Note: the PDK is modified. The flow below ran on IHP SG13G2 with a modified .lib file, in which the cells' delays, pin capacitances and power were randomly rescaled. The results are therefore not those of the original IHP SG13G2. The other PDK files (.lef, .gds, wire RC) are unchanged.

[src/rtl/rsclk02a_pkg.sv]
// rsclk02a_pkg -- shared constants for the fractional baud-tick generator.
// Divisor presets assume a 50 MHz F50Clk, 16x oversampling and an 8-bit
// fractional field; divisor = 50e6 / (16 * baud) split into int + frac/256.
package rsclk02a_pkg;

  localparam int PRESET_INT_W  = 16;
  localparam int PRESET_FRAC_W = 8;

  // Reset divisor: 325 + 133/256 cycles per os_tick gives 9600 bps at 16x.
  localparam int RST_DIV_INT  = 325;
  localparam int RST_DIV_FRAC = 133;

  // Smallest integer divisor the counter can honour; smaller requests are
  // raised to this value when they are captured.
  localparam int DIV_INT_MIN = 2;

  typedef struct packed {
    logic [PRESET_INT_W-1:0]  divInt;
    logic [PRESET_FRAC_W-1:0] divFrac;
  } divPreset_t;

  typedef enum logic [3:0] {
    BAUD_2400,
    BAUD_4800,
    BAUD_9600,
    BAUD_19200,
    BAUD_38400,
    BAUD_57600,
    BAUD_115200,
    BAUD_230400,
    BAUD_460800,
    BAUD_921600,
    BAUD_6M25
  } baud_e;

  localparam divPreset_t DIV_2400   = '{divInt: 16'd1302, divFrac: 8'd21};
  localparam divPreset_t DIV_4800   = '{divInt: 16'd651,  divFrac: 8'd11};
  localparam divPreset_t DIV_9600   = '{divInt: 16'd325,  divFrac: 8'd133};
  localparam divPreset_t DIV_19200  = '{divInt: 16'd162,  divFrac: 8'd195};
  localparam divPreset_t DIV_38400  = '{divInt: 16'd81,   divFrac: 8'd97};
  localparam divPreset_t DIV_57600  = '{divInt: 16'd54,   divFrac: 8'd65};
  localparam divPreset_t DIV_115200 = '{divInt: 16'd27,   divFrac: 8'd32};
  localparam divPreset_t DIV_230400 = '{divInt: 16'd13,   divFrac: 8'd144};
  localparam divPreset_t DIV_460800 = '{divInt: 16'd6,    divFrac: 8'd200};
  localparam divPreset_t DIV_921600 = '{divInt: 16'd3,    divFrac: 8'd100};
  // 6.25 MHz oversample rate (8 cycles per os_tick). A true 6.25 Mbps bit
  // rate at 16x would need a sub-cycle divisor, below the clamp minimum.
  localparam divPreset_t DIV_6M25   = '{divInt: 16'd8,    divFrac: 8'd0};

  // Look up the divisor pair for a named rate.
  function automatic divPreset_t presetFor(input baud_e baud);
    divPreset_t p;
    p = DIV_9600;
    case (baud)
      BAUD_2400:   p = DIV_2400;
      BAUD_4800:   p = DIV_4800;
      BAUD_9600:   p = DIV_9600;
      BAUD_19200:  p = DIV_19200;
      BAUD_38400:  p = DIV_38400;
      BAUD_57600:  p = DIV_57600;
      BAUD_115200: p = DIV_115200;
      BAUD_230400: p = DIV_230400;
      BAUD_460800: p = DIV_460800;
      BAUD_921600: p = DIV_921600;
      BAUD_6M25:   p = DIV_6M25;
      default:     p = DIV_9600;
    endcase
    return p;
  endfunction

endpackage

[src/rtl/rsclk02a_if.sv]
// rsclk02a_if -- divisor configuration bus between the register block
// (master) and the baud-tick generator (slave). cfg_load is a one-cycle
// request; cfg_ack is a one-cycle pulse once the new divisor is live.
interface rsclk02a_if
  import rsclk02a_pkg::*;
#(
  parameter int INT_W  = PRESET_INT_W,
  parameter int FRAC_W = PRESET_FRAC_W
);

  logic [INT_W-1:0]  cfg_div_int;
  logic [FRAC_W-1:0] cfg_div_frac;
  logic              cfg_load;
  logic              cfg_ack;

  modport master (
    output cfg_div_int,
    output cfg_div_frac,
    output cfg_load,
    input  cfg_ack
  );

  modport slave (
    input  cfg_div_int,
    input  cfg_div_frac,
    input  cfg_load,
    output cfg_ack
  );

endinterface

[src/rtl/rsclk02a_frac.sv]
// rsclk02a_frac -- fractional period counter. Counts divInt (+1 when the
// previous terminal carried) cycles per os period; the fractional part is
// accumulated at each terminal so that 2^FRAC_W periods span exactly
// 2^FRAC_W*divInt + divFrac cycles. term is a combinational strobe decoded
// from registered state only.
module rsclk02a_frac #(
  parameter int INT_W  = 16,
  parameter int FRAC_W = 8
) (
  input  logic              F50Clk,
  input  logic              reset,
  input  logic              en,
  input  logic              clear,
  input  logic [INT_W-1:0]  divInt,
  input  logic [FRAC_W-1:0] divFrac,
  output logic              term
);

  localparam logic [INT_W:0] CNT_ONE = (INT_W+1)'(1);

  logic [INT_W:0]  cnt;
  logic [INT_W:0]  period;
  logic [FRAC_W-1:0] fracAcc;
  logic            carry;
  logic [FRAC_W:0] fracSum;

  // Current period length and next fractional accumulator value.
  // NOTE: every always_comb output is assigned on every path (here
  // unconditionally); a missed branch would infer a latch.
  always_comb begin
    period  = {1'b0, divInt} + {{INT_W{1'b0}}, carry};
    fracSum = {1'b0, fracAcc} + {1'b0, divFrac};
  end

  assign term = en && (cnt == period - CNT_ONE);

  // Period counter and fractional accumulator.
  // NOTE: sequential state uses non-blocking assignments so every register
  // samples pre-edge values, independent of statement order.
  always_ff @(posedge F50Clk) begin
    if (reset || clear) begin
      cnt     <= '0;
      fracAcc <= '0;
      carry   <= 1'b0;
    end else if (term) begin
      cnt              <= '0;
      {carry, fracAcc} <= fracSum;
    end else begin
      cnt <= cnt + CNT_ONE;
    end
  end

endmodule

[src/rtl/rsclk02a.sv]
// rsclk02a -- fractional baud-tick generator (os_tick / bit_tick).
// Holds the oversample phase, the divisor load/ack handshake and the
// optional gated bit clock; period counting lives in rsclk02a_frac.
// Build option: define RSCLK02A_GATED_CLK_EN to drive gatedClk from a
// cgate01a clock gate enabled by bit_tick; otherwise gatedClk is tied low.
module rsclk02a
  import rsclk02a_pkg::*;
#(
  parameter int OS_RATIO = 16,
  parameter int INT_W    = 16,
  parameter int FRAC_W   = 8
) (
  input  logic                        F50Clk,
  input  logic                        reset,
  input  logic                        en,
  input  logic                        resync,
  rsclk02a_if.slave                   cfgIf,
  output logic                        os_tick,
  output logic                        bit_tick,
  output logic [$clog2(OS_RATIO)-1:0] os_phase,
  output logic                        gatedClk
);

  localparam int PH_W = $clog2(OS_RATIO);

  localparam logic [INT_W-1:0]  RST_INT  = INT_W'(RST_DIV_INT);
  localparam logic [FRAC_W-1:0] RST_FRAC = FRAC_W'(RST_DIV_FRAC);
  localparam logic [INT_W-1:0]  MIN_INT  = INT_W'(DIV_INT_MIN);
  localparam logic [PH_W-1:0]   PH_ONE   = PH_W'(1);

  logic [INT_W-1:0]  divInt;
  logic [FRAC_W-1:0] divFrac;
  logic [INT_W-1:0]  pendInt;
  logic [FRAC_W-1:0] pendFrac;
  logic              pend;
  logic [PH_W-1:0]   phase;

  logic [INT_W-1:0]  capInt;
  logic [INT_W-1:0]  nextInt;
  logic [FRAC_W-1:0] nextFrac;
  logic              term;
  logic              bitTerm;
  logic              apply;
  logic              fracClear;

  // Clamp, pending-value selection and apply decision. A load arriving in
  // the same cycle as an apply opportunity is applied directly (last wins).
  always_comb begin
    capInt    = (cfgIf.cfg_div_int < MIN_INT) ? MIN_INT : cfgIf.cfg_div_int;
    nextInt   = cfgIf.cfg_load ? capInt : pendInt;
    nextFrac  = cfgIf.cfg_load ? cfgIf.cfg_div_frac : pendFrac;
    bitTerm   = term && (&phase);
    apply     = (pend || cfgIf.cfg_load) && (bitTerm || !en || resync);
    fracClear = !en || resync || apply;
  end

  rsclk02a_frac #(
    .INT_W  (INT_W),
    .FRAC_W (FRAC_W)
  ) uFrac (
    .F50Clk  (F50Clk),
    .reset   (reset),
    .en      (en),
    .clear   (fracClear),
    .divInt  (divInt),
    .divFrac (divFrac),
    .term    (term)
  );

  // Registered tick outputs and the oversample phase; resync swallows a
  // terminal falling in its own cycle.
  always_ff @(posedge F50Clk) begin
    if (reset) begin
      os_tick       <= 1'b0;
      bit_tick      <= 1'b0;
      cfgIf.cfg_ack <= 1'b0;
      phase         <= '0;
    end else begin
      os_tick       <= term && !resync;
      bit_tick      <= bitTerm && !resync;
      cfgIf.cfg_ack <= apply;
      if (!en || resync) begin
        phase <= '0;
      end else if (term) begin
        phase <= phase + PH_ONE;
      end
    end
  end

  // Divisor capture into the pending slot and transfer to the live divisor.
  always_ff @(posedge F50Clk) begin
    if (reset) begin
      divInt   <= RST_INT;
      divFrac  <= RST_FRAC;
      pendInt  <= RST_INT;
      pendFrac <= RST_FRAC;
      pend     <= 1'b0;
    end else if (apply) begin
      divInt  <= nextInt;
      divFrac <= nextFrac;
      pend    <= 1'b0;
    end else if (cfgIf.cfg_load) begin
      pendInt  <= capInt;
      pendFrac <= cfgIf.cfg_div_frac;
      pend     <= 1'b1;
    end
  end

  assign os_phase = phase;

`ifdef RSCLK02A_GATED_CLK_EN
  cgate01a uGate (
    .clk  (F50Clk),
    .en   (bit_tick),
    .test (1'b0),
    .gclk (gatedClk)
  );
`else
  assign gatedClk = 1'b0;
`endif

endmodule

[src/flat_wrapper.sv]
// flat-port wrapper written by rule: the top's interface ports become plain ports
module rsclk02a_flat import rsclk02a_pkg::*;
#(
  parameter int OS_RATIO = 16,
  parameter int INT_W    = 16,
  parameter int FRAC_W   = 8
)
  (F50Clk, reset, en, resync, os_tick, bit_tick, os_phase, gatedClk, cfgIf_cfg_div_int, cfgIf_cfg_div_frac, cfgIf_cfg_load, cfgIf_cfg_ack);
  rsclk02a_if #(.INT_W(INT_W), .FRAC_W(FRAC_W)) cfgIf_i ();
  input  logic F50Clk;
  input  logic reset;
  input  logic en;
  input  logic resync;
  output logic os_tick;
  output logic bit_tick;
  output logic [$clog2(OS_RATIO)-1:0] os_phase;
  output logic gatedClk;
  input wire logic [$bits(cfgIf_i.cfg_div_int)-1:0] cfgIf_cfg_div_int;
  input wire logic [$bits(cfgIf_i.cfg_div_frac)-1:0] cfgIf_cfg_div_frac;
  input wire logic [$bits(cfgIf_i.cfg_load)-1:0] cfgIf_cfg_load;
  output wire logic [$bits(cfgIf_i.cfg_ack)-1:0] cfgIf_cfg_ack;
  assign cfgIf_i.cfg_div_int = cfgIf_cfg_div_int;
  assign cfgIf_i.cfg_div_frac = cfgIf_cfg_div_frac;
  assign cfgIf_i.cfg_load = cfgIf_cfg_load;
  assign cfgIf_cfg_ack = cfgIf_i.cfg_ack;
  rsclk02a #(.OS_RATIO(OS_RATIO), .INT_W(INT_W), .FRAC_W(FRAC_W)) u_core (.F50Clk(F50Clk), .reset(reset), .en(en), .resync(resync), .cfgIf(cfgIf_i), .os_tick(os_tick), .bit_tick(bit_tick), .os_phase(os_phase), .gatedClk(gatedClk));
endmodule
[config.mk]
export PLATFORM = ihp-sg13g2
export DESIGN_NAME = rsclk02a_flat
export DESIGN_NICKNAME = d
export VERILOG_FILES = /design/src/rtl/rsclk02a_pkg.sv /design/src/rtl/rsclk02a_if.sv /design/src/rtl/rsclk02a_frac.sv /design/src/rtl/rsclk02a.sv /design/src/flat_wrapper.sv
export SDC_FILE = /design/constraint.sdc
export NUM_CORES = 1
export LEC_CHECK = 0
export ABC_AREA = 1
export BUFFER_PORTS_ARGS = -buffer_cell sg13g2_buf_4
export CAP_MARGIN = 20
export CORE_MARGIN = 22
export CORE_UTILIZATION = 55
export CTS_CLUSTER_SIZE = 7
export DETAILED_ROUTE_END_ITERATION = 6
export LIB_FILES = /design/modified/sg13g2_stdcell_typ_1p20V_25C.lib
export PLACE_DENSITY = 0.76
export REMOVE_ABC_BUFFERS = 1
export SLEW_MARGIN = 20
export SYNTH_ARGS = -nofsm -noshare
export SYNTH_HDL_FRONTEND = slang
export SYNTH_SLANG_ARGS = --single-unit
[constraint.sdc]
create_clock -name F50Clk -period 5.76 [get_ports F50Clk]
set_input_delay 1.152 -clock F50Clk [delete_from_list [all_inputs] [get_ports F50Clk]]
set_output_delay 1.152 -clock F50Clk [all_outputs]
set_load 0.005 [all_outputs]
[ihp-sg13g2_excerpts/config.mk]
# Excerpt of ihp-sg13g2/config.mk
# A value set with ?= is a default, which the design's own settings replace.
export DONT_USE_CELLS += \
sg13g2_lgcp_1 \
sg13g2_sighold \
sg13g2_slgcp_1 \
sg13g2_dfrbp_2
export CORE_MARGIN ?= 17.5
export PLACE_DENSITY ?= 0.65
export MIN_ROUTING_LAYER    ?= Metal2
export MAX_ROUTING_LAYER    ?= Metal5
[ihp-sg13g2_excerpts/tech.lef]
# Excerpt of ihp-sg13g2/lef/sg13g2_tech.lef
LAYER Metal1
  TYPE ROUTING ;
  DIRECTION HORIZONTAL ;
  PITCH 0.42 ;
  WIDTH 0.16 ;
END Metal1
LAYER Metal2
  TYPE ROUTING ;
  DIRECTION VERTICAL ;
  PITCH 0.48 ;
  WIDTH 0.20 ;
END Metal2
LAYER Metal3
  TYPE ROUTING ;
  DIRECTION HORIZONTAL ;
  PITCH 0.42 ;
  WIDTH 0.20 ;
END Metal3
LAYER Metal4
  TYPE ROUTING ;
  DIRECTION VERTICAL ;
  PITCH 0.48 ;
  WIDTH 0.20 ;
END Metal4
LAYER Metal5
  TYPE ROUTING ;
  DIRECTION HORIZONTAL ;
  PITCH 0.42 ;
  WIDTH 0.20 ;
END Metal5
# Excerpt of ihp-sg13g2/lef/sg13g2_stdcell.lef
SITE CoreSite
  CLASS CORE ;
  SIZE 0.48 BY 3.78 ;
END CoreSite
[ihp-sg13g2_excerpts/setRC.tcl]
# Excerpt of ihp-sg13g2/setRC.tcl
# Resistance in kohm and capacitance in pF, per um of wire. Final timing uses extracted values instead.
set_layer_rc -layer Metal2 -resistance 2.53519E-03 -capacitance 1.69121E-04
set_layer_rc -layer Metal3 -resistance 1.54329E-03 -capacitance 1.82832E-04
set_layer_rc -layer Metal4 -resistance 6.31424E-04 -capacitance 1.66454E-04
set_layer_rc -layer Metal5 -resistance 6.84051E-04 -capacitance 8.57431E-05
set_wire_rc -signal -resistance 2.07259E-03 -capacitance 1.73072E-04
set_wire_rc -clock -resistance 2.48603E-03 -capacitance 1.44812E-04
[ihp-sg13g2_excerpts/modified/cells.lib]
/* modified .lib: these are not the original PDK's values */
/* An excerpt, not the whole library; the values are the modified ones that the flow read. It holds,
   for a selection of cell families, the type with the most instances after synthesis (run 1). It
   also covers part of the worst setup path after layout (run 1). Some of that path's arcs have
   their delay table, with only the index points near the path's slews and loads. Further tables are
   examples, with their first few index points only. Other cells, attributes and tables are omitted.
   */
/* /design/modified/sg13g2_stdcell_typ_1p20V_25C.lib (modified) */
library (sg13g2_stdcell_typ_1p20V_25C) {
  delay_model : table_lookup;
  capacitive_load_unit (1,pf);
  leakage_power_unit : "1pW";
  time_unit : "1ns";
  voltage_unit : "1V";
  nom_voltage : 1.2;
  power_lut_template (POWER_7x7ds1) {
    variable_1 : input_transition_time;
    variable_2 : total_output_net_capacitance;
  }
  lu_table_template (TIMING_DELAY_7x7ds1) {
    variable_1 : input_net_transition;
    variable_2 : total_output_net_capacitance;
  }
  power_lut_template (passive_POWER_7x1ds1) {
    variable_1 : input_transition_time;
  }
  cell (sg13g2_and2_1) {
    area : 9.072;
    cell_leakage_power : 154.123;
    pin (X) {
      direction : "output";
      function : "(A*B)";
      timing () {
        related_pin : "A";
        timing_sense : positive_unate;
        timing_type : combinational;
        cell_rise (TIMING_DELAY_7x7ds1) {
          index_1 ("0.0186, 0.0966");
          index_2 ("0.001, 0.0234");
          values ( \
            "0.0430934, 0.0878033", \
            "0.0640167, 0.109359" \
          );
        }
      }
    }
    pin (A) {
      direction : "input";
      capacitance : 0.00249171;
    }
    pin (B) {
      direction : "input";
      capacitance : 0.0024854;
    }
  }
  cell (sg13g2_buf_1) {
    area : 7.2576;
    cell_leakage_power : 156.65;
    pin (X) {
      direction : "output";
      function : "A";
      timing () {
        related_pin : "A";
        timing_sense : positive_unate;
        timing_type : combinational;
        cell_fall (TIMING_DELAY_7x7ds1) {
          index_1 ("0.0186, 0.0966, 0.174");
          index_2 ("0.0234, 0.039, 0.0648");
          values ( \
            "0.0852339, 0.112791, 0.158133", \
            "0.112287, 0.139897, 0.185275", \
            "0.129137, 0.156832, 0.202331" \
          );
        }
      }
    }
    pin (A) {
      direction : "input";
      capacitance : 0.00235393;
    }
  }
  cell (sg13g2_buf_4) {
    area : 14.5152;
    pin (X) {
      direction : "output";
      function : "A";
      timing () {
        related_pin : "A";
        timing_sense : positive_unate;
        timing_type : combinational;
        cell_rise (TIMING_DELAY_7x7ds1) {
          index_1 ("0.0186, 0.0966");
          index_2 ("0.001, 0.0936, 0.156");
          values ( \
            "0.0559815, 0.115713, 0.15049", \
            "0.088924, 0.14959, 0.184186" \
          );
        }
      }
    }
    pin (A) {
      direction : "input";
      capacitance : 0.00385024;
    }
  }
  cell (sg13g2_dfrbpq_1) {
    area : 48.9888;
    cell_leakage_power : 867.877;
    pin (Q) {
      direction : "output";
      function : "IQ";
      timing () {
        related_pin : "CLK";
        timing_sense : non_unate;
        timing_type : rising_edge;
        cell_rise (TIMING_DELAY_7x7ds1) {
          index_1 ("0.0186, 0.0966, 0.174");
          index_2 ("0.001, 0.0234");
          values ( \
            "0.164128, 0.232634", \
            "0.203577, 0.272687", \
            "0.23053, 0.299513" \
          );
        }
      }
    }
    pin (CLK) {
      direction : "input";
      capacitance : 0.0026312;
      internal_power () {
        rise_power (passive_POWER_7x1ds1) {
          index_1 ("0.0186, 0.0966");
          values ( \
            "0.00839557, 0.00810198" \
          );
        }
      }
    }
    pin (D) {
      direction : "input";
      capacitance : 0.00134864;
    }
    pin (RESET_B) {
      direction : "input";
      capacitance : 0.00483233;
    }
    ff (IQ,IQN) {
      clear : "RESET_B'";
      clocked_on : "CLK";
      next_state : "D";
    }
  }
  cell (sg13g2_inv_1) {
    area : 5.4432;
    cell_leakage_power : 57.9629;
    pin (Y) {
      direction : "output";
      function : "!(A)";
      timing () {
        related_pin : "A";
        timing_sense : negative_unate;
        timing_type : combinational;
        cell_fall (TIMING_DELAY_7x7ds1) {
          index_1 ("0.0186, 0.0966, 0.174");
          index_2 ("0.001, 0.0234");
          values ( \
            "0.0141175, 0.0512252", \
            "0.0281758, 0.0836735", \
            "0.0357888, 0.107845" \
          );
        }
      }
    }
    pin (A) {
      direction : "input";
      capacitance : 0.00335492;
    }
  }
  cell (sg13g2_mux2_1) {
    area : 18.144;
    cell_leakage_power : 362.118;
    pin (X) {
      direction : "output";
      function : "(!S*A0)+(S*A1)";
      timing () {
        related_pin : "A0";
        timing_sense : positive_unate;
        timing_type : combinational;
        cell_rise (TIMING_DELAY_7x7ds1) {
          index_1 ("0.0186, 0.0966");
          index_2 ("0.001, 0.0234");
          values ( \
            "0.0723191, 0.136964", \
            "0.104828, 0.169777" \
          );
        }
      }
    }
    pin (A0) {
      direction : "input";
      capacitance : 0.00375374;
    }
    pin (A1) {
      direction : "input";
      capacitance : 0.00389422;
    }
    pin (S) {
      direction : "input";
      capacitance : 0.00681792;
    }
  }
  cell (sg13g2_nand2_1) {
    area : 7.2576;
    cell_leakage_power : 100.745;
    pin (Y) {
      direction : "output";
      function : "!(A*B)";
      timing () {
        related_pin : "A";
        timing_sense : negative_unate;
        timing_type : combinational;
        cell_fall (TIMING_DELAY_7x7ds1) {
          index_1 ("0.0186, 0.0966, 0.174");
          index_2 ("0.001, 0.0234");
          values ( \
            "0.020803, 0.085658", \
            "0.0365225, 0.114263", \
            "0.0453832, 0.138827" \
          );
        }
      }
      timing () {
        related_pin : "B";
        timing_sense : negative_unate;
        timing_type : combinational;
        cell_fall (TIMING_DELAY_7x7ds1) {
          index_1 ("0.0186, 0.0966, 0.174");
          index_2 ("0.001, 0.0234, 0.039");
          values ( \
            "0.024192, 0.0884407, 0.132383", \
            "0.0411891, 0.113891, 0.158374", \
            "0.0510401, 0.135488, 0.182161" \
          );
        }
      }
      internal_power () {
        related_pin : "B";
        rise_power (POWER_7x7ds1) {
          index_1 ("0.0186, 0.0966, 0.174");
          index_2 ("0.001, 0.0234");
          values ( \
            "0.00113171, 0.00121731", \
            "0.0010432, 0.00113833", \
            "0.0011107, 0.00110255" \
          );
        }
      }
    }
    pin (A) {
      direction : "input";
      capacitance : 0.00380943;
    }
    pin (B) {
      direction : "input";
      capacitance : 0.00393112;
    }
  }
  cell (sg13g2_nor2_1) {
    area : 7.2576;
    cell_leakage_power : 84.582;
    pin (Y) {
      direction : "output";
      function : "!(A+B)";
      timing () {
        related_pin : "B";
        timing_sense : negative_unate;
        timing_type : combinational;
        cell_rise (TIMING_DELAY_7x7ds1) {
          index_1 ("0.0186, 0.0966, 0.174");
          index_2 ("0.001, 0.0234");
          values ( \
            "0.0297727, 0.141023", \
            "0.0489874, 0.170678", \
            "0.0593663, 0.198617" \
          );
        }
      }
    }
    pin (A) {
      direction : "input";
      capacitance : 0.00419614;
    }
    pin (B) {
      direction : "input";
      capacitance : 0.0040283;
    }
  }
  cell (sg13g2_o21ai_1) {
    area : 9.072;
    cell_leakage_power : 132.972;
    pin (Y) {
      direction : "output";
      function : "!((A1+A2)*B1)";
      timing () {
        related_pin : "A2";
        timing_sense : negative_unate;
        timing_type : combinational;
        cell_rise (TIMING_DELAY_7x7ds1) {
          index_1 ("0.174, 0.3294");
          index_2 ("0.0234, 0.039, 0.0648");
          values ( \
            "0.163473, 0.225125, 0.326317", \
            "0.20035, 0.265636, 0.368228" \
          );
        }
      }
      internal_power () {
        related_pin : "B1";
        rise_power (POWER_7x7ds1) {
          index_1 ("0.0186, 0.0966, 0.174");
          index_2 ("0.001, 0.0234");
          values ( \
            "0.00160531, 0.00209212", \
            "0.00145993, 0.00186839", \
            "0.00160048, 0.00173127" \
          );
        }
      }
    }
    pin (A1) {
      direction : "input";
      capacitance : 0.00397843;
    }
    pin (A2) {
      direction : "input";
      capacitance : 0.00394191;
    }
    pin (B1) {
      direction : "input";
      capacitance : 0.00378736;
    }
  }
  cell (sg13g2_or2_1) {
    area : 9.072;
    cell_leakage_power : 126.385;
    pin (X) {
      direction : "output";
      function : "(A+B)";
      timing () {
        related_pin : "A";
        timing_sense : positive_unate;
        timing_type : combinational;
        cell_rise (TIMING_DELAY_7x7ds1) {
          index_1 ("0.0186, 0.0966, 0.174");
          index_2 ("0.001, 0.0234, 0.039");
          values ( \
            "0.0377657, 0.0819685, 0.111069", \
            "0.0626654, 0.107219, 0.136354", \
            "0.078723, 0.123859, 0.152967" \
          );
        }
      }
    }
    pin (A) {
      direction : "input";
      capacitance : 0.00286375;
    }
    pin (B) {
      direction : "input";
      capacitance : 0.00266466;
    }
  }
  cell (sg13g2_tiehi) {
    area : 7.2576;
    cell_leakage_power : 89.4218;
    pin (L_HI) {
      direction : "output";
      function : "1";
    }
  }
  cell (sg13g2_xnor2_1) {
    area : 14.5152;
    cell_leakage_power : 173.343;
    pin (Y) {
      direction : "output";
      function : "!(A^B)";
      timing () {
        related_pin : "A";
        timing_sense : non_unate;
        timing_type : combinational;
        cell_rise (TIMING_DELAY_7x7ds1) {
          index_1 ("0.0186, 0.0966, 0.174");
          index_2 ("0.001, 0.0234");
          values ( \
            "0.0576599, 0.1976", \
            "0.0868541, 0.231698", \
            "0.10499, 0.261149" \
          );
        }
      }
    }
    pin (A) {
      direction : "input";
      capacitance : 0.00674615;
    }
    pin (B) {
      direction : "input";
      capacitance : 0.00610597;
    }
  }
}
The following results are with the modified .lib, not the original.
# ---- Word-level counts from Yosys, hierarchy flattened
# Index checks and enable logic that the tools add are counted.
dict set report totals {
  regBits 82
  output_inout_bits 8
  elab_cells 39
}
dict set report classes {
  reduce_logical 17
  n_eq_ne 1
  add_sub_neg 5
  muxes 3
  magnitude_cmp 1
}
# op count
set ops {}
lappend ops {{16-bit 2-to-1 mux} 2}
lappend ops {{16-bit by 1-bit adder with 17-bit output} 1}
lappend ops {{17-bit by 1-bit adder with 17-bit output, second input constant} 1}
lappend ops {{17-bit equality test} 1}
lappend ops {{17-bit by 1-bit subtractor with 17-bit output, second input constant} 1}
lappend ops {{16-bit by 2-bit less-than comparator with 1-bit output, second input constant} 1}
lappend ops {{8-bit by 8-bit adder with 9-bit output} 1}
lappend ops {{8-bit 2-to-1 mux} 1}
lappend ops {{1-bit logical OR} 6}
lappend ops {{2-bit OR reduction} 3}
lappend ops {{1-bit logical AND} 5}
lappend ops {{4-bit by 1-bit adder with 4-bit output, second input constant} 1}
lappend ops {{4-bit AND reduction} 1}
lappend ops {{1-bit logical NOT} 2}

# ---- Longest topological paths before layout
# Gate-level depths: netlist (run 1).
dict set report logic_depth {
  ltp_word 11
  mapped_depth 24
  depth_no_buf 23
}

# ---- Hierarchy
# Synthesis (run 1) repeated with hierarchy kept, for this count alone.
dict set report hier_totals {
  cells_unflattened 648
  area_unflattened_um2 8681.9
}
# module area_each_um2 instances cells_each
set modules_own_cells {}
lappend modules_own_cells {rsclk02a 4797.3 1 309}
lappend modules_own_cells {rsclk02a_frac 3884.6 1 339}

# ---- Least setup slack after synthesis (run 1)
# Ideal clock, no wire load.
dict set report synth_path {
  kind {in2reg}
  start {input port en}
  end {register u_core.divInt[10]}
  arrival_ns 2.254
  setup_slack_ns 3.381
  cell_stages 19
  setup_time_ns 0.125
  t_required_ns 5.635
  path_cell_list {nand2_1 -> nor2_1 -> nand2_1 -> nor2_1 -> nand2_1 -> nor2_1 -> nand2_1 -> nor2_1 -> nand3_1 -> nor2b_1 -> nand3_1 -> nor2b_1 -> nand4_1 -> o21ai_1 -> buf_2 -> nand3_1 -> buf_2 -> buf_2 -> o21ai_1}
}
dict set report synth_via {
  elab_chain_len 5
}
# element line
set synth_rtl {}
lappend synth_rtl {{start: declaration} flat_wrapper.sv:12} ;# input logic en;
lappend synth_rtl {{1-bit logical AND} rsclk02a_frac.sv:35} ;# assign term = en && (cnt == period - CNT_ONE);
lappend synth_rtl {{1-bit logical AND} rsclk02a.sv:52} ;# bitTerm = term && (&phase);
lappend synth_rtl {{1-bit logical OR (*) (2 in series)} rsclk02a.sv:53} ;# apply = (pend || cfgIf.cfg_load) && (bitTerm || !en || resync);
lappend synth_rtl {{1-bit logical AND (*)} rsclk02a.sv:53}
lappend synth_rtl {{end signal: assignment} rsclk02a.sv:99} ;# divInt <= nextInt;
lappend synth_rtl {{end: declaration} rsclk02a.sv:31} ;# logic [INT_W-1:0] divInt;
# Every way passes the cells marked *; elsewhere a longest branch is shown, timed or not.
# A chain may end at the register's enable or synchronous reset.

# ---- Worst setup path after layout (run 1)
dict set report layout_path {
  start {input port en}
  end {register u_core.uFrac.cnt[4]}
}
dict set report layout_via {
  elab_chain_len 8
}
# element line
set layout_rtl {}
lappend layout_rtl {{1-bit logical AND} rsclk02a_frac.sv:35}
lappend layout_rtl {{1-bit logical AND} rsclk02a.sv:52}
lappend layout_rtl {{1-bit logical OR (2 in series)} rsclk02a.sv:53}
lappend layout_rtl {{1-bit logical AND} rsclk02a.sv:53}
lappend layout_rtl {{1-bit logical OR} rsclk02a.sv:54} ;# fracClear = !en || resync || apply;
lappend layout_rtl {{1-bit logical OR} rsclk02a_frac.sv:41} ;# if (reset || clear) begin
lappend layout_rtl {{2-bit OR reduction (no source line) (*)} n/a}
lappend layout_rtl {{end signal: assignment} rsclk02a_frac.sv:49} ;# cnt <= cnt + CNT_ONE;
lappend layout_rtl {{end: declaration} rsclk02a_frac.sv:21} ;# logic [INT_W:0] cnt;
# Marked as above.

# ---- Use of the excerpt's cells after synthesis (run 1)
# cell_type count area_um2
set synth_cell_usage {}
lappend synth_cell_usage {nand2_1 115 834.6}
lappend synth_cell_usage {inv_1 92 500.8}
lappend synth_cell_usage {dfrbpq_1 82 4017.1}
lappend synth_cell_usage {o21ai_1 72 653.2}
lappend synth_cell_usage {buf_1 26 188.7}
lappend synth_cell_usage {nor2_1 17 123.4}
lappend synth_cell_usage {xnor2_1 16 232.2}
lappend synth_cell_usage {and2_1 10 90.7}
lappend synth_cell_usage {mux2_1 6 108.9}
lappend synth_cell_usage {or2_1 4 36.3}
lappend synth_cell_usage {buf_4 2 29.0}
lappend synth_cell_usage {tiehi 1 7.3}
lappend synth_cell_usage {{types not in the excerpt (12)} 187 1839.8}
lappend synth_cell_usage {{all cells} 630 8661.9}

# ---- Slew, load and delay along the final worst setup path (run 1)
# With extracted wires. A load is pins plus wire; the timer also models wire resistance, so a delay can differ from the table's value at that load.
dict set report layout_path_start {
  kind {in2reg}
  port_arrival_ns 1.1520
}
# cell_type pins edges wire_delay_in_ns input_transition_ns output_load_pF arc_delay_ns
set layout_arcs {}
lappend layout_arcs {buf_4 {A -> X} {rise -> rise} 0.0001 0.0001 0.0094 0.0536}
lappend layout_arcs {nand2_1 {B -> Y} {rise -> fall} 0.0000 0.0206 0.0044 0.0343}
lappend layout_arcs {nor2_1 {B -> Y} {fall -> rise} 0.0000 0.0255 0.0043 0.0478}
lappend layout_arcs {nand2_1 {A -> Y} {rise -> fall} 0.0000 0.0445 0.0051 0.0387}
lappend layout_arcs {nor2_1 {B -> Y} {fall -> rise} 0.0000 0.0304 0.0045 0.0503}
lappend layout_arcs {nand2_1 {A -> Y} {rise -> fall} 0.0000 0.0467 0.0057 0.0411}
lappend layout_arcs {nor2_1 {B -> Y} {fall -> rise} 0.0001 0.0328 0.0045 0.0510}
lappend layout_arcs {nand2_1 {A -> Y} {rise -> fall} 0.0000 0.0472 0.0044 0.0370}
lappend layout_arcs {nor2_1 {B -> Y} {fall -> rise} 0.0000 0.0282 0.0049 0.0516}
lappend layout_arcs {nand3_1 {A -> Y} {rise -> fall} 0.0000 0.0501 0.0057 0.0577}
lappend layout_arcs {nor2b_1 {A -> Y} {fall -> rise} 0.0001 0.0504 0.0047 0.0564}
lappend layout_arcs {nand3_1 {A -> Y} {rise -> fall} 0.0000 0.0510 0.0047 0.0538}
lappend layout_arcs {nor2b_1 {A -> Y} {fall -> rise} 0.0000 0.0459 0.0138 0.1022}
lappend layout_arcs {nand4_1 {A -> Y} {rise -> fall} 0.0002 0.1100 0.0299 0.2251}
lappend layout_arcs {o21ai_1 {A2 -> Y} {fall -> rise} 0.0005 0.2407 0.0486 0.2792}
lappend layout_arcs {nand2_2 {A -> Y} {rise -> fall} 0.0016 0.2872 0.0336 0.1352}
lappend layout_arcs {buf_1 {A -> X} {fall -> fall} 0.0002 0.1118 0.0411 0.1465}
lappend layout_arcs {buf_1 {A -> X} {fall -> fall} 0.0007 0.1046 0.0291 0.1239}
lappend layout_arcs {buf_1 {A -> X} {fall -> fall} 0.0003 0.0761 0.0403 0.1347}
lappend layout_arcs {buf_1 {A -> X} {fall -> fall} 0.0006 0.1024 0.0379 0.1390}
lappend layout_arcs {nand4_1 {A -> Y} {fall -> rise} 0.0001 0.0971 0.0037 0.0431}
lappend layout_arcs {inv_1 {A -> Y} {rise -> fall} 0.0000 0.0376 0.0040 0.0232}
dict set report layout_capture {
  arrival_ns 3.0822
  t_required_ns 5.8977
  setup_slack_ns 2.8155
}

The following results are with the modified .lib, not the original.
==> results.json, run 1 <==
{
  "status": "complete, but fails checks",
  "failed_checks": "max-fanout violations",
  "initial_utilization": 0.554,
  "cp_cell_sequence": "buf_4, nand2_1, nor2_1, nand2_1, nor2_1, nand2_1, nor2_1, nand2_1, nor2_1, nand3_1, nor2b_1, nand3_1, nor2b_1, nand4_1, o21ai_1, nand2_2, buf_1, buf_1, buf_1, buf_1, nand4_1, inv_1",
  "coreArea_um2": 15600,
  "cellPowerDensity_nw_per_um2": 101,
  "internal_power_mw": 0.807,
  "max_freq_ghz": 0.340,
  "pwr-share-clk": 0.314,
  "design_power_total_mw": 1.04,
  "vdd_ir_drop_max_mv": 1.99,
  "p_leak_nw": 558,
  "area_delta_synth_final_pct": 19.0,
  "first_iter_violations": 191,
  "boundaryPins": 37,
  "cts-resized-gates": 0,
  "setup.worst_path.end_class": "flip-flop",
  "place_ws_ns": 2.55,
  "holdCritPathClass": "flip-flop to flip-flop",
  "place.detailed.instances": 754,
  "final_cell_count_no_fill": 785,
  "timing_max_transition_violations_final": 0,
  "dieWidth_um": 169,
  "sequential_cell_area_um2": 4020,
  "timing.critical_path.required_ns": 5.90,
  "synth_warnings": 1,
  "tap_cells": 0,
  "die_area_um2": 28700,
  "clkLatencyLatePin_ns": 0.26,
  "setup_tns_final_ns": 0,
  "cts.clk_slew.worst_paths_ns": 0.03,
  "critical_path.reg2reg.startpoint": "u_core.divInt[0]",
  "fin_hold_ws_ns": 0.276,
  "combinationalPowerShare": 0.093,
  "placement.io_buffers": 35,
  "cp-start-kind": "input pin",
  "skew_ns": 0.00853,
  "final_layout_size_suffix_gt1_frac": 0.0917,
  "final.fill_count": 839,
  "drt-wirelength-per-cell_um": 19.8,
  "cts_hold_buffers": 0,
  "max_cap_violations": 0,
  "drt_first_pass_iters": 5,
  "antenna_violating_nets_post_route": 0,
  "min-delay-start": "u_core.divFrac[5]",
  "postCtsSetupBuffers": 0,
  "multi_input_gate_area_in_the_final_layout_um2": 3870,
  "rsz_0062_raised_after_global_routing": "no",
  "grt_max_degree": 17,
  "synthesis.instances": 630,
  "critPathSlowestCell": "sg13g2_o21ai_1",
  "layout_nets": 802,
  "drv_fanout": 1,
  "postSynthRegisterBits": 82,
  "post-dp-hpwl_um": 12500,
  "critPathMaxStageDelay_ns": 0.28,
  "cts_buffer_depth": 2,
  "avgViaCountPerCell": 5.57,
  "antenna_found_initial": 0,
  "final_min_period_over_clock_period": 0.511,
  "synth_area_per_cell_um2": 13.7,
  "numCtsBuffers": 17,
  "hold_violations": 0,
  "grt_pass1_wl_um": 25700,
  "diodes_inserted": 0,
  "vias": 4372,
  "core.rowCount": 33,
  "finalSetupViolCount": 0,
  "p_seq_frac": 0.593,
  "htreeDepth": 4,
  "critical_path.startpoint": "en",
  "timing_worst_slew_pin_value_ns": 0.287,
  "grt_usage": 0.0759,
  "category_of_the_most_critical_setup_path": "input pin to flip-flop",
  "ys_seq_area_frac": 0.464,
  "cts.sink_count": 82,
  "netlist_area_um2": 8660,
  "switching_share": 0.226,
  "timing.final.crit_period_ns": 2.94,
  "switchingPower_mw": 0.236,
  "tritoncts": "done",
  "timing.critical_path.arrival_ns": 3.08,
  "globalplace.congestion": 0.505,
  "clock-root-buffer": "sg13g2_buf_4",
  "slew_headroom": 0.885,
  "global_route.overflow_total": 0,
  "floorplan.die.height_um": 169,
  "route.detailed.drc": 0,
  "post-route-worst-setup-slack_ns": 2.82,
  "number_of_global_route_vias_before_repair": 4356,
  "route.final.wire_length_um": 15500,
  "crit_path_max_fanout": 8,
  "synthDistinctLibCells": 24
}
critical path: cells and delay by family:
family	cells	cell delay, ns
buf+inv	6	0.61
simple gates	15	1.03
compound gates	1	0.28
path summary, 6_finish.rpt:
check	end	slack (ns)	cells past startpoint
setup reg to reg	u_core.uFrac.cnt[4]	2.87	18
setup / recovery	u_core.uFrac.cnt[4]	2.82	22
hold / removal	u_core.divFrac[5]	0.28	2
hold reg to reg	u_core.divFrac[5]	0.28	2
synthesized netlist by cell type:
| cell | count | area, um^2 |
|---|---|---|
| sg13g2_nor2b_1 | 4 | 36.3 |
| sg13g2_inv_1 | 92 | 501 |
| sg13g2_buf_1 | 26 | 189 |
| sg13g2_o21ai_1 | 72 | 653 |
| sg13g2_buf_2 | 5 | 45.4 |
| sg13g2_nor4_1 | 4 | 43.5 |
| sg13g2_nand2_1 | 115 | 835 |
| sg13g2_nand4_1 | 47 | 512 |
| sg13g2_nand2_2 | 2 | 21.8 |
| sg13g2_xnor2_1 | 16 | 232 |
| sg13g2_buf_4 | 2 | 29.0 |
| sg13g2_nor2_2 | 4 | 43.5 |
| sg13g2_or2_1 | 4 | 36.3 |
| sg13g2_and2_1 | 10 | 90.7 |
| sg13g2_nand2b_1 | 23 | 209 |
| sg13g2_xor2_1 | 7 | 102 |
| sg13g2_mux2_1 | 6 | 109 |
| sg13g2_tielo | 1 | 7.26 |
| sg13g2_nand3b_1 | 1 | 12.7 |
| sg13g2_nor2_1 | 17 | 123 |
| sg13g2_dfrbpq_1 | 82 | 4020 |
| sg13g2_nand3_1 | 83 | 753 |
| sg13g2_nor3_1 | 6 | 54.4 |
| sg13g2_tiehi | 1 | 7.26 |
power by group through the flow:
stage,combinational (mW),clock (mW),sequential [mW]
finish,0.0969,0.328,0.619
global route,0.109,0.355,0.621
CTS,0.0956,0.335,0.619
detailed placement,0.0951,0,0.624
global placement,0.0919,0,0.623
floorplan,0.0623,0,0.619
layer usage:
metal   vias to the layer above  track usage  share of wire  wire [um]
Metal5                        -            0              0          0
Metal4                        2            0          0.036        561
Metal3                      130        0.118           0.43       6760
Metal2                     1888        0.195           0.53       8220
Metal1                     2352            -              -          -
registers in the layout, summed over array words and instances, names as in the netlist, 4 cells and up:
name / count
u_core.uFrac.fracAcc: 8
u_core.uFrac.cnt: 17
u_core.os_phase: 4
u_core.pendInt: 16
u_core.divInt: 16
u_core.divFrac: 8
u_core.pendFrac: 8
cell usage in the layout, fill, tap and decap left out, types with 6 or more instances in the layout:
master	count
sg13g2_o21ai_1	72
sg13g2_buf_4	36
sg13g2_nor3_1	6
sg13g2_nand2_1	115
sg13g2_buf_1	41
sg13g2_nand3_1	83
sg13g2_buf_2	14
sg13g2_tiehi	82
sg13g2_mux2_1	6
sg13g2_dfrbpq_1	82
sg13g2_xnor2_1	16
sg13g2_inv_1	92
sg13g2_nand2b_1	23
sg13g2_buf_8	16
sg13g2_xor2_1	7
sg13g2_nor2_1	17
sg13g2_and2_1	10
sg13g2_nand4_1	47
logic make-up after synthesis:
kind of cell	count (synthesis)	share of synthesized area
AND/OR/NAND/NOR	320	0.320
buffers and inverters	125	0.0882
flip-flops	82	0.464
AO/OA/AOI/OAI	72	0.0754
XOR/XNOR	23	0.0385
multiplexers	6	0.0126
other	2	0.00168
per-stage QoR:
| step | util | area (um^2) |
|---|---|---|
| 2_1_floorplan | - | 8990 |
| 3_3_place_gp | 0.627 | 9790 |
| 3_5_place_dp | 0.627 | 9790 |
| 4_1_cts | 0.660 | 10300 |
| 5_1_grt | 0.660 | 10300 |
| 6_report | 0.660 | 10300 |
final cells by class:
| type | instances | area share |
|---|---|---|
| clock buffer | 31 | 0.0503 |
| inverter | 92 | 0.0486 |
| multi-input combinational | 421 | 0.375 |
| sequential | 82 | 0.390 |
| tie | 83 | 0.0584 |
| timing repair buffer | 76 | 0.0781 |
Power figures use the tool's default switching activity.
==> inputs of run 2 (changes only) <==
--- a/config.mk
+++ b/config.mk
@@ -13,7 +13,7 @@
 export CTS_CLUSTER_SIZE = 7
 export DETAILED_ROUTE_END_ITERATION = 6
 export LIB_FILES = /design/modified/sg13g2_stdcell_typ_1p20V_25C.lib
-export PLACE_DENSITY = 0.76
+export PLACE_DENSITY = 0.79
 export REMOVE_ABC_BUFFERS = 1
 export SLEW_MARGIN = 20
 export SYNTH_ARGS = -nofsm -noshare
==> constraint.sdc (replaced) <==
create_clock -name F50Clk -period 2.4 [get_ports F50Clk]
set_input_delay 0.48 -clock F50Clk [delete_from_list [all_inputs] [get_ports F50Clk]]
set_output_delay 0.48 -clock F50Clk [all_outputs]
set_load 0.005 [all_outputs]
The following results are with the modified .lib, not the original.
==> results.json, run 2 (synthesis results as in run 1) <==
{
  "skew_ns": 0.00590,
  "clkLatencyLatePin_ns": 0.27,
  "internal_power_mw": 1.94,
  "cp-start-kind": "flip-flop",
  "diodes_inserted": 0,
  "layout_nets": 811,
  "timing.critical_path.required_ns": 2.53,
  "antenna_violating_nets_post_route": 0,
  "holdCritPathClass": "flip-flop to flip-flop",
  "drv_fanout": 1,
  "vdd_ir_drop_max_mv": 3.80,
  "switchingPower_mw": 0.575,
  "slew_headroom": 0.863,
  "finalSetupViolCount": 0,
  "critical_path.reg2reg.startpoint": "u_core.divInt[0]",
  "htreeDepth": 4,
  "tap_cells": 0,
  "cpMostUsedCell": "sg13g2_nand4_1",
  "status": "complete, but fails checks",
  "drt_first_pass_iters": 4,
  "tritoncts": "done",
  "min-delay-start": "u_core.pendFrac[1]",
  "area_delta_synth_final_pct": 20.1,
  "vias": 4428,
  "floorplan.die.height_um": 169,
  "hold_violations": 0,
  "grt_most_used_layer": "Metal2",
  "grt_usage": 0.0773,
  "number_of_global_route_vias_before_repair": 4381,
  "critPathMaxStageDelay_ns": 0.24,
  "boundaryPins": 37,
  "timing.critical_path.arrival_ns": 2.32,
  "groute.layer.metal3.usage": 0.125,
  "switching_share": 0.229,
  "timing_worst_slew_pin_value_ns": 0.344,
  "clock-root-buffer": "sg13g2_buf_4",
  "metal2_usage": 0.192,
  "cts-resized-gates": 0,
  "placement.io_buffers": 35,
  "critical_path.startpoint": "u_core.divInt[0]",
  "finish.utilization": 0.666,
  "final_min_period_over_clock_period": 0.911,
  "coreArea_um2": 15600,
  "core.rowCount": 33,
  "initial_utilization": 0.554,
  "crit_path_max_fanout": 8,
  "max_freq_ghz": 0.457,
  "layout.cells.most_common_list": "115 x sg13g2_nand2_1, 92 x sg13g2_inv_1, 83 x sg13g2_nand3_1",
  "combinationalPowerShare": 0.094,
  "final_layout_size_suffix_gt1_frac": 0.0957,
  "timing.reg2reg.worst_path_depth": 17,
  "antenna_found_initial": 0,
  "global_route.overflow_total": 0,
  "largest-register": "u_core.uFrac.cnt",
  "fin_hold_ws_ns": 0.279,
  "pwr-share-clk": 0.316,
  "cts_hold_buffers": 0,
  "cts_buffer_depth": 2,
  "global_route.usage.metal4": 0.000159,
  "grt_pass1_wl_um": 25900,
  "cp_cell_sequence": "nor2_2, nand4_1, buf_4, nor2_2, nand4_1, nor2_2, nand4_1, buf_4, nor2_2, nand3_1, o21ai_1, nand4_1, o21ai_1, buf_1, buf_1, nand4_1, o21ai_1",
  "first_iter_violations": 213,
  "numCtsBuffers": 17,
  "route.detailed.drc": 0,
  "final.fill_count": 790,
  "timing.final.crit_period_ns": 2.19,
  "critPathSlowestCell": "sg13g2_dfrbpq_1",
  "die_area_um2": 28700,
  "avgViaCountPerCell": 5.58,
  "largestRegisters": "u_core.uFrac.cnt x17, u_core.divInt x16, u_core.pendInt x16",
  "most_frequent_standard_cell_in_the_layout_excluding_fill_and_tap_cells": "sg13g2_nand2_1",
  "largest_reg_flops": 17,
  "cts.sink_count": 82,
  "category_of_the_most_critical_setup_path": "flip-flop to flip-flop",
  "grt_max_degree": 17,
  "rsz_0062_raised_after_global_routing": "no",
  "p_leak_nw": 565,
  "setup.worst_path.end_class": "flip-flop",
  "dieWidth_um": 169,
  "max_cap_violations": 0,
  "globalplace.congestion": 0.502,
  "cts.clk_slew.worst_paths_ns": 0.03,
  "drt-wirelength-per-cell_um": 19.9,
  "postCtsSetupBuffers": 0,
  "post-dp-hpwl_um": 12500,
  "p_seq_frac": 0.591,
  "timing_max_transition_violations_final": 0,
  "cellPowerDensity_nw_per_um2": 242,
  "r2r_slack_ns": 0.21,
  "failed_checks": "max-fanout violations",
  "instance_count_along_the_most_critical_hold_path": 2,
  "route.final.wire_length_um": 15800
}
[run 2: changes by cell type in the layout (fill, tap and decap cells not counted)]
cell and change:
sg13g2_buf_1 +5, sg13g2_buf_4 +3, sg13g2_buf_2 +1
[run 2: final cells by class]
cell class | instances | area [um^2] | area share
Clock buffer | 31 | 519 | 0.0499
Timing Repair Buffer | 85 | 894 | 0.0860
Tie cell | 83 | 602 | 0.0579
Inverter | 92 | 501 | 0.0482
Sequential cell | 82 | 4020 | 0.386
Multi-Input combinational cell | 421 | 3870 | 0.372
[run 2: stage by stage]
stage	power, mW	instance area [um^2]	cells	setup TNS, ns	worst slack (ns)
global route	2.62	10400	794	0	0.0332
CTS	2.53	10400	790	0	0.124
floorplan	1.63	8990	678	-46.37	-0.723
finish	2.52	10400	794	0	0.213
detailed placement	1.72	9840	759	0	0.130
global placement	1.71	9840	759	0	0.277
[run 2: worst max-delay path, delay by kind of cell (launching register included)]
family | cells | cell delay, ns
AND/OR/NAND/NOR | 10 | 1.05
buffers and inverters | 4 | 0.47
AO/OA/AOI/OAI | 3 | 0.29
flip-flops | 1 | 0.24
[run 2: final timing paths]
path / end
min: u_core.pendFrac[1]
max reg2reg: u_core.pendInt[10]
min reg2reg: u_core.pendFrac[1]
max: u_core.pendInt[10]
[run 2: power by group through the flow]
| stage | registers [mW] | logic [mW] | clock network (mW) |
|---|---|---|---|
| final | 1.49 | 0.236 | 0.794 |
| after global routing | 1.49 | 0.266 | 0.864 |
| after CTS | 1.48 | 0.230 | 0.811 |
| after detailed placement | 1.50 | 0.229 | 0 |
| after global placement | 1.49 | 0.221 | 0 |
| after floorplan | 1.48 | 0.149 | 0 |
[run 2: metal layers]
metal / routed length [um] / vias up
Metal1: - / 2367
Metal2: 8260 / 1954
Metal3: 6970 / 104
Metal4: 509 / 3
Metal5: 24 / -
